$ cat src/rtl/po_fifo_pkg.sv
// Shared defaults and width helpers for the parallel-word FIFO.
// Build option: PO_FIFO_PARITY_EN adds a stored parity bit per word.
`timescale 1ns/1ps
package po_fifo_pkg;
  localparam int WIDTH_DEF = 8;
  localparam int DEPTH_DEF = 4;
  localparam int PTR_W_DEF = $clog2(DEPTH_DEF);
  localparam int CNT_W_DEF = PTR_W_DEF + 1;

  // Pointer width for a power-of-two depth; count needs one bit more to hold DEPTH.
  function automatic int ptr_w(input int depth);
    return $clog2(depth);
  endfunction
endpackage

$ cat src/rtl/po_fifo_ram.sv
// Word storage: one synchronous write port, one asynchronous read port, no reset.
// Build option PO_FIFO_PARITY_EN only changes DW as seen from the top.
`timescale 1ns/1ps
module po_fifo_ram
  import po_fifo_pkg::*;
#(
  parameter int DW    = WIDTH_DEF,
  parameter int DEPTH = DEPTH_DEF,
  parameter int AW    = PTR_W_DEF
) (
  input  logic          clk,
  input  logic          we,
  input  logic [AW-1:0] waddr,
  input  logic [DW-1:0] wdata,
  input  logic [AW-1:0] raddr,
  output logic [DW-1:0] rdata
);

  logic [DW-1:0] mem_q [DEPTH];

  always_ff @(posedge clk) begin
    if (we) begin
      mem_q[waddr] <= wdata;
    end
  end

  assign rdata = mem_q[raddr];

endmodule

$ cat src/rtl/po_word_fifo.sv
// Show-ahead word FIFO behind a SIPO stage, with sticky overflow on dropped words.
// Build option PO_FIFO_PARITY_EN: adds out_parity (XOR of the word, captured at push).
`timescale 1ns/1ps
module po_word_fifo
  import po_fifo_pkg::*;
#(
  parameter int WIDTH = WIDTH_DEF,
  parameter int DEPTH = DEPTH_DEF
) (
  input  logic                         clk,
  input  logic                         reset,
  input  logic [WIDTH-1:0]             in_word,
  input  logic                         in_load,
  output logic [WIDTH-1:0]             out_word,
  output logic                         out_valid,
  input  logic                         out_ready,
  output logic                         full,
  output logic                         empty,
  output logic [$clog2(DEPTH):0]       count,
  output logic                         overflow
`ifdef PO_FIFO_PARITY_EN
  , output logic                       out_parity
`endif
);

  localparam int PTR_W = ptr_w(DEPTH);
  localparam int CNT_W = PTR_W + 1;
  localparam logic [CNT_W-1:0] FULL_CNT = CNT_W'(DEPTH);
`ifdef PO_FIFO_PARITY_EN
  localparam int SW = WIDTH + 1;
`else
  localparam int SW = WIDTH;
`endif

  logic [PTR_W-1:0] rd_ptr_q, rd_ptr_d;
  logic [PTR_W-1:0] wr_ptr_q, wr_ptr_d;
  logic [CNT_W-1:0] count_q, count_d;
  logic             overflow_q, overflow_d;
  logic             push, pop;
  logic [SW-1:0]    wdata, rdata;

  assign empty     = (count_q == '0);
  assign full      = (count_q == FULL_CNT);
  assign out_valid = ~empty;
  assign pop       = out_valid & out_ready;
  // A full FIFO still accepts a word when the head leaves in the same cycle.
  assign push      = in_load & (~full | pop);

`ifdef PO_FIFO_PARITY_EN
  assign wdata      = {^in_word, in_word};
  assign out_parity = empty ? 1'b0 : rdata[WIDTH];
`else
  assign wdata = in_word;
`endif

  // Storage is never cleared, so mask the read port while nothing is stored.
  assign out_word = empty ? '0 : rdata[WIDTH-1:0];
  assign count    = count_q;
  assign overflow = overflow_q;

  always_comb begin
    rd_ptr_d   = rd_ptr_q;
    wr_ptr_d   = wr_ptr_q;
    count_d    = count_q;
    overflow_d = overflow_q | (in_load & full & ~pop);
    if (pop) begin
      rd_ptr_d = rd_ptr_q + 1'b1;
    end
    if (push) begin
      wr_ptr_d = wr_ptr_q + 1'b1;
    end
    case ({push, pop})
      2'b10:   count_d = count_q + 1'b1;
      2'b01:   count_d = count_q - 1'b1;
      default: count_d = count_q;
    endcase
  end

  always_ff @(posedge clk or negedge reset) begin
    if (!reset) begin
      rd_ptr_q   <= '0;
      wr_ptr_q   <= '0;
      count_q    <= '0;
      overflow_q <= 1'b0;
    end else begin
      rd_ptr_q   <= rd_ptr_d;
      wr_ptr_q   <= wr_ptr_d;
      count_q    <= count_d;
      overflow_q <= overflow_d;
    end
  end

  po_fifo_ram #(
    .DW    (SW),
    .DEPTH (DEPTH),
    .AW    (PTR_W)
  ) u_ram (
    .clk   (clk),
    .we    (push),
    .waddr (wr_ptr_q),
    .wdata (wdata),
    .raddr (rd_ptr_q),
    .rdata (rdata)
  );

endmodule

$ cat config.mk
export PLATFORM = ihp-sg13g2
export DESIGN_NAME = po_word_fifo
export DESIGN_NICKNAME = d
export VERILOG_FILES = /design/src/rtl/po_fifo_pkg.sv /design/src/rtl/po_fifo_ram.sv /design/src/rtl/po_word_fifo.sv
export SDC_FILE = /design/constraint.sdc
export NUM_CORES = 1
export LEC_CHECK = 0
export BUFFER_PORTS_ARGS = -buffer_cell sg13g2_buf_2
export CORE_ASPECT_RATIO = 0.6
export CORE_MARGIN = 25
export CORE_UTILIZATION = 25
export DETAILED_ROUTE_END_ITERATION = 10
export SYNTH_ARGS = -nofsm -noshare
export SYNTH_HDL_FRONTEND = slang
export SYNTH_SLANG_ARGS = --single-unit
export TNS_END_PERCENT = 1
$ cat constraint.sdc
create_clock -name clk -period 1.2 [get_ports clk]
set_clock_uncertainty 0.15 [all_clocks]
set_input_delay 0.24 -clock clk [delete_from_list [all_inputs] [get_ports clk]]
set_output_delay 0.24 -clock clk [all_outputs]
set_load 0.05 [all_outputs]
# Word level (Yosys, flattened, before mapping)
# Memory sizes are Yosys's and may differ from the RTL's.
# Index checks and enable logic that the tools add are counted.
# Widths: inputs -> output; s select.
totals:
  reg_bits: 8
  ram_bits: 32
  input_bits: 12
  out_inout_bits: 15
  wordCells: 27
  memories: 1
op_classes:
  n_addsub: 4
  n_eq_ne: 3
  mux: 4
  bitwise: 9
  reduce_logical: 2
mem_list:
  columns: ["name", "depth", "word_bits", "read_ports", "rd_ports_with_merged_regs", "wr", "line", "source"]
  rows:
  - ["u_ram.mem_q", 4, 8, 1, 0, 1, "po_fifo_ram.sv:19", "logic [DW-1:0] mem_q [DEPTH];"]
ops:
  columns: ["operator", "count"]
  rows:
  - ["$mux 8", 1]
  - ["$pmux 3 s2", 1]
  - ["$add 2x1->2 const B", 2]
  - ["$and 1x1->1", 4]
  - ["$add 3x1->3 const B", 1]
  - ["$eq 3x3->1 const B", 1]
  - ["$logic_not 3->1", 1]
  - ["$not 1->1", 3]
  - ["$sub 3x1->3 const B", 1]
  - ["$eq 2x1->1 const B", 1]
  - ["$eq 2x2->1 const B", 1]
  - ["$mux 1", 2]
  - ["$or 1x1->1", 2]
  - ["$reduce_bool 2->1", 1]

# Depth between registers and ports, before layout
depth:
  word_depth: 7
  mapped_depth: 6
  depth_no_buf: 4

# Hierarchy
# A second synthesis with hierarchy kept.
unflattened:
  hier_cells: 138
  area_unflattened_um2: 3454.6
modules_own_cells:
  columns: ["mod", "instances", "cells_each", "area_per_inst_um2", "seq_area_each_um2"]
  rows:
  - ["po_fifo_ram", 1, 83, 2561.9, 1567.6]
  - ["po_word_fifo", 1, 55, 892.7, 391.9]

# Worst setup path after synthesis
# Ideal clock, no wire load.
synth_timing:
  path_type: "register to output"
  start: "reg count_q[1] (netlist: count[1])"
  end: "out out_word[0]"
  arrival_ns: 1.216
  required_time_ns: 0.810
  path_slack_ns: -0.406
  path_stages_with_launch: 4
  path_cell_list: "dfrbpq_1 -> buf_16 -> nor3_2 -> nor2b_1"
synth_between:
  elab_chain_len: 2
synth_rtl:
  columns: ["element", "line", "source"]
  rows:
  - ["start: declaration", "po_word_fifo.sv:37", "logic [CNT_W-1:0] count_q, count_d;"]
  - ["start signal: assignment", "po_word_fifo.sv:88", "count_q <= count_d;"]
  - ["$logic_not 3->1", "po_word_fifo.sv:42", "assign empty = (count_q == '0);"]
  - ["net empty", "po_word_fifo.sv:18", "output logic empty,"]
  - ["$mux 8", "po_word_fifo.sv:57", "assign out_word = empty ? '0 : rdata[WIDTH-1:0];"]
  - ["end: declaration", "po_word_fifo.sv:14", "output logic [WIDTH-1:0] out_word,"]
# The timed path passes the listed nets, and every way through them passes these cells.

# Worst setup path after layout
layout_timing:
  start: "reg rd_ptr_q[0]"
  end: "out out_word[7]"
layout_between:
  elab_chain_len: 2
layout_rtl:
  columns: ["element", "line", "source"]
  rows:
  - ["start: declaration", "po_word_fifo.sv:35", "logic [PTR_W-1:0] rd_ptr_q, rd_ptr_d;"]
  - ["start signal: assignment", "po_word_fifo.sv:86", "rd_ptr_q <= rd_ptr_d;"]
  - ["$mem_v2 4x8", null, null]
  - ["$mux 8", "po_word_fifo.sv:57", null]
# Every way passes these cells.

==> flow_metrics.tcl <==
set metrics [dict create \
    outcome "finished, violations left" \
    violations "negative setup slack" \
    h-tree-depth 3 \
    critical_path_buf_inv_count 2 \
    cts.path.max_buffers 2 \
    fmax_mhz 781.3 \
    drive_gt1_share_pct 30.63 \
    crit_chain "buf_8, mux4_1, nor2b_2, buf_8" \
    grt_pass1_vias 1364 \
    setup_tns_ps -510.7 \
    grt_max_degree 9 \
    drc 0 \
    power_density_nw_per_um2 1548 \
    avgSynthCellArea_um2 24.93 \
    max_stage_delay_ps 200 \
    crit_required_ps 810 \
    io_pins 27 \
    finalWirelength_mm 6.053 \
    fill_cells 841 \
    synth_top_area_cell "dfrbpq_1" \
    dieWidth_um 203.6 \
    clock_latency_ps 170 \
    seq_area_um2 1967 \
    diodes 0 \
    drv_fanout 0 \
    detail_route.wl_per_cell_um 27.27 \
    clk_pin_slew_ps 30 \
    yosys-top-cells-count "dfrbpq_1, mux2_1, nor2b_1, mux4_1, nand2_1" \
    num_tap_cells 0 \
    ys_seq_area_share_pct 55.36 \
    grt_usage_pct 2.985 \
    critPathSlowestCell "dfrbpq_2" \
    num-nets-final 229 \
    synthFlopType "dfrbpq_1" \
    ys_top_cells_by_area "dfrbpq_1, mux2_1, mux4_1" \
    yosysMostFrequentCell "dfrbpq_1" \
    antenna_found_initial 0 \
    grt_pass1_wl_mm 9.446 \
    power.total_mw 7.011 \
    maxCapViolCount 0 \
    vias_per_cell 5.288 \
    dpl-instance-area_um2 4082 \
    cts_hold_buf 0 \
    fin_crit_ps 1280 \
    peakVddDrop_mv 8.668 \
    dr.pass1.iters 4 \
    cp.arrival_ps 890 \
    dr_total_vias 1174 \
    start_kind "flop" \
    hpwl_mm 4.575 \
    cts_tree "built" \
    synth_top_cell_area_share_pct 55.36 \
    synth.distinct_cells 30 \
    yosysWarningCount 1 \
    finalMaxSlewViolations 0 \
    crit_top_cell "buf_8" \
    crit_path_end_kind "primary output" \
    dieArea_um2 28950 \
    drt_iter0_markers 45 \
    hp-class "primary input to flop" \
    gr-total-overflow 0 \
    rsz0062_at_grt "yes" \
    numCtsBuffers 9 \
    clockRootBuffer "buf_8" \
    stdcell_area_um2 4529 \
    hold_viol 0 \
    multi_input_area_um2 1417 \
    cts.sinks 40 \
    leakage_nw 583.8 \
    netlist_area_um2 3540 \
    syn2layout_area_growth_pct 27.93 \
    synthCells 142 \
    initial_core_util_pct 26.59 \
    std_cell_rows 23 \
    critPathTopFamily "flip-flops" \
    worst_slew_pin_slew_ps 143.5 \
    core_area_um2 13310 \
    critPathMaxFanout 6 \
    finalSetupViolCount 9 \
    slew_headroom_pct 94.28 \
    portBuffers 26 \
    synth_seq_cells 40 \
    fin_crit_sh_pct 106.7 \
    crit_type "flop to primary output" \
    fin_ws_ps -79.97 \
    ant_nets 0 \
    place.gp.congestion 0.4778 \
    fp.dieH_um 142.2 \
]
-- kinds of logic after synthesis --
group / share of synthesized area, %
flip-flops: 55.36
XOR/XNOR: 2.050
buffers and inverters: 5.279
other: 0.2050
AO/OA/AOI/OAI: 1.998
AND/OR/NAND/NOR: 10.10
multiplexers: 25.01
-- path summary, 6_finish.rpt --
check,cells after the start,slack [ps],startpoint,end
max in group asynchronous,1,700,reset,rd_ptr_q[0]$_DFFE_PN0P_
worst min register to register,2,140,overflow$_DFF_PN0_,overflow$_DFF_PN0_
worst max-delay path,4,-80,rd_ptr_q[0]$_DFFE_PN0P_,out_word[7]
worst max register to register,5,80,count[2]$_DFFE_PN0P_,u_ram.mem_q[1][0]$_DFFE_PP_
worst min-delay path,2,130,in_word[2],u_ram.mem_q[1][2]$_DFFE_PP_
min in group asynchronous,1,180,reset,wr_ptr_q[1]$_DFFE_PN0P_
-- layout by cell type, fill, tap and decap left out, types with 2 or more instances in the layout --
master     n
mux4_1     8
inv_1      2
nand2_2    2
xor2_1     2
nor3_2     2
dfrbpq_1  36
xnor2_1    3
buf_8     26
buf_1     12
tiehi     32
nand3_1    4
nor2_1     3
nand2_1    5
nor2b_2    9
nor2b_1    4
a21oi_1    2
buf_4      2
nor3_1     2
dfrbpq_2   4
buf_2     17
o21ai_1    3
mux2_1    32
-- layer usage --
metal / wire length [um] / track usage (%) / part of all wire (%) / up-vias
Metal5: 0 / 0 / 0 / -
Metal1: - / - / - / 663
Metal2: 3131 / 6.947 / 52 / 507
Metal3: 2911 / 5.194 / 48 / 4
Metal4: 10 / 0 / 0.17 / 0
-- registers in the layout (all words and copies together), names as in the netlist --
register	count
wr_ptr_q	2
count	3
rd_ptr_q	2
overflow	1
u_ram.mem_q	32
-- area by class of cell --
type / count / share of cell area [%]
Multi-Input combinational cell: 89 / 31.29
Sequential cell: 40 / 43.43
Timing Repair Buffer: 41 / 13.70
Clock buffer: 16 / 5.809
Tie cell: 32 / 5.128
Inverter: 4 / 0.6410
-- power by group --
group	total (mW)	internal, mW	switching [mW]
Clock	0.990	0.616	0.373
Sequential	2.98	2.71	0.274
Combinational	3.04	1.74	1.30
Total	7.01	5.07	1.95
-- worst reg2reg max path, delay by kind of cell (launching register included) --
family                 cells  stage delay (ps)
AO/OA/AOI/OAI              1              100
AND/OR/NAND/NOR            2              260
multiplexers               1              160
flip-flops                 1              220
buffers and inverters      1              120
-- through the flow --
step / instances / setup WS, ps / hold slack, ps / util [%]
final: 222 / -79.97 / 133.2 / 34.02
after CTS: 222 / -89.76 / 126.4 / 33.72
after global routing: 222 / -123.5 / 128.7 / 34.02
after floorplan: 173 / -371.2 / 140.3 / -
after global placement: 205 / 30.38 / 122.8 / 30.67
after detailed placement: 205 / 19.36 / 131.3 / 30.67
-- repair_timing --
| item | in CTS | in global routing |
|---|---|---|
| setup endpoints to repair | 11 | 13 |
| pin swaps | 0 | 3 |
| endpoints found under the hold margin | 0 | 0 |
| setup buffers | 1 | 0 |
| resized for setup | 21 | 6 |
No activity file was read; power rests on OpenSTA's default activity.
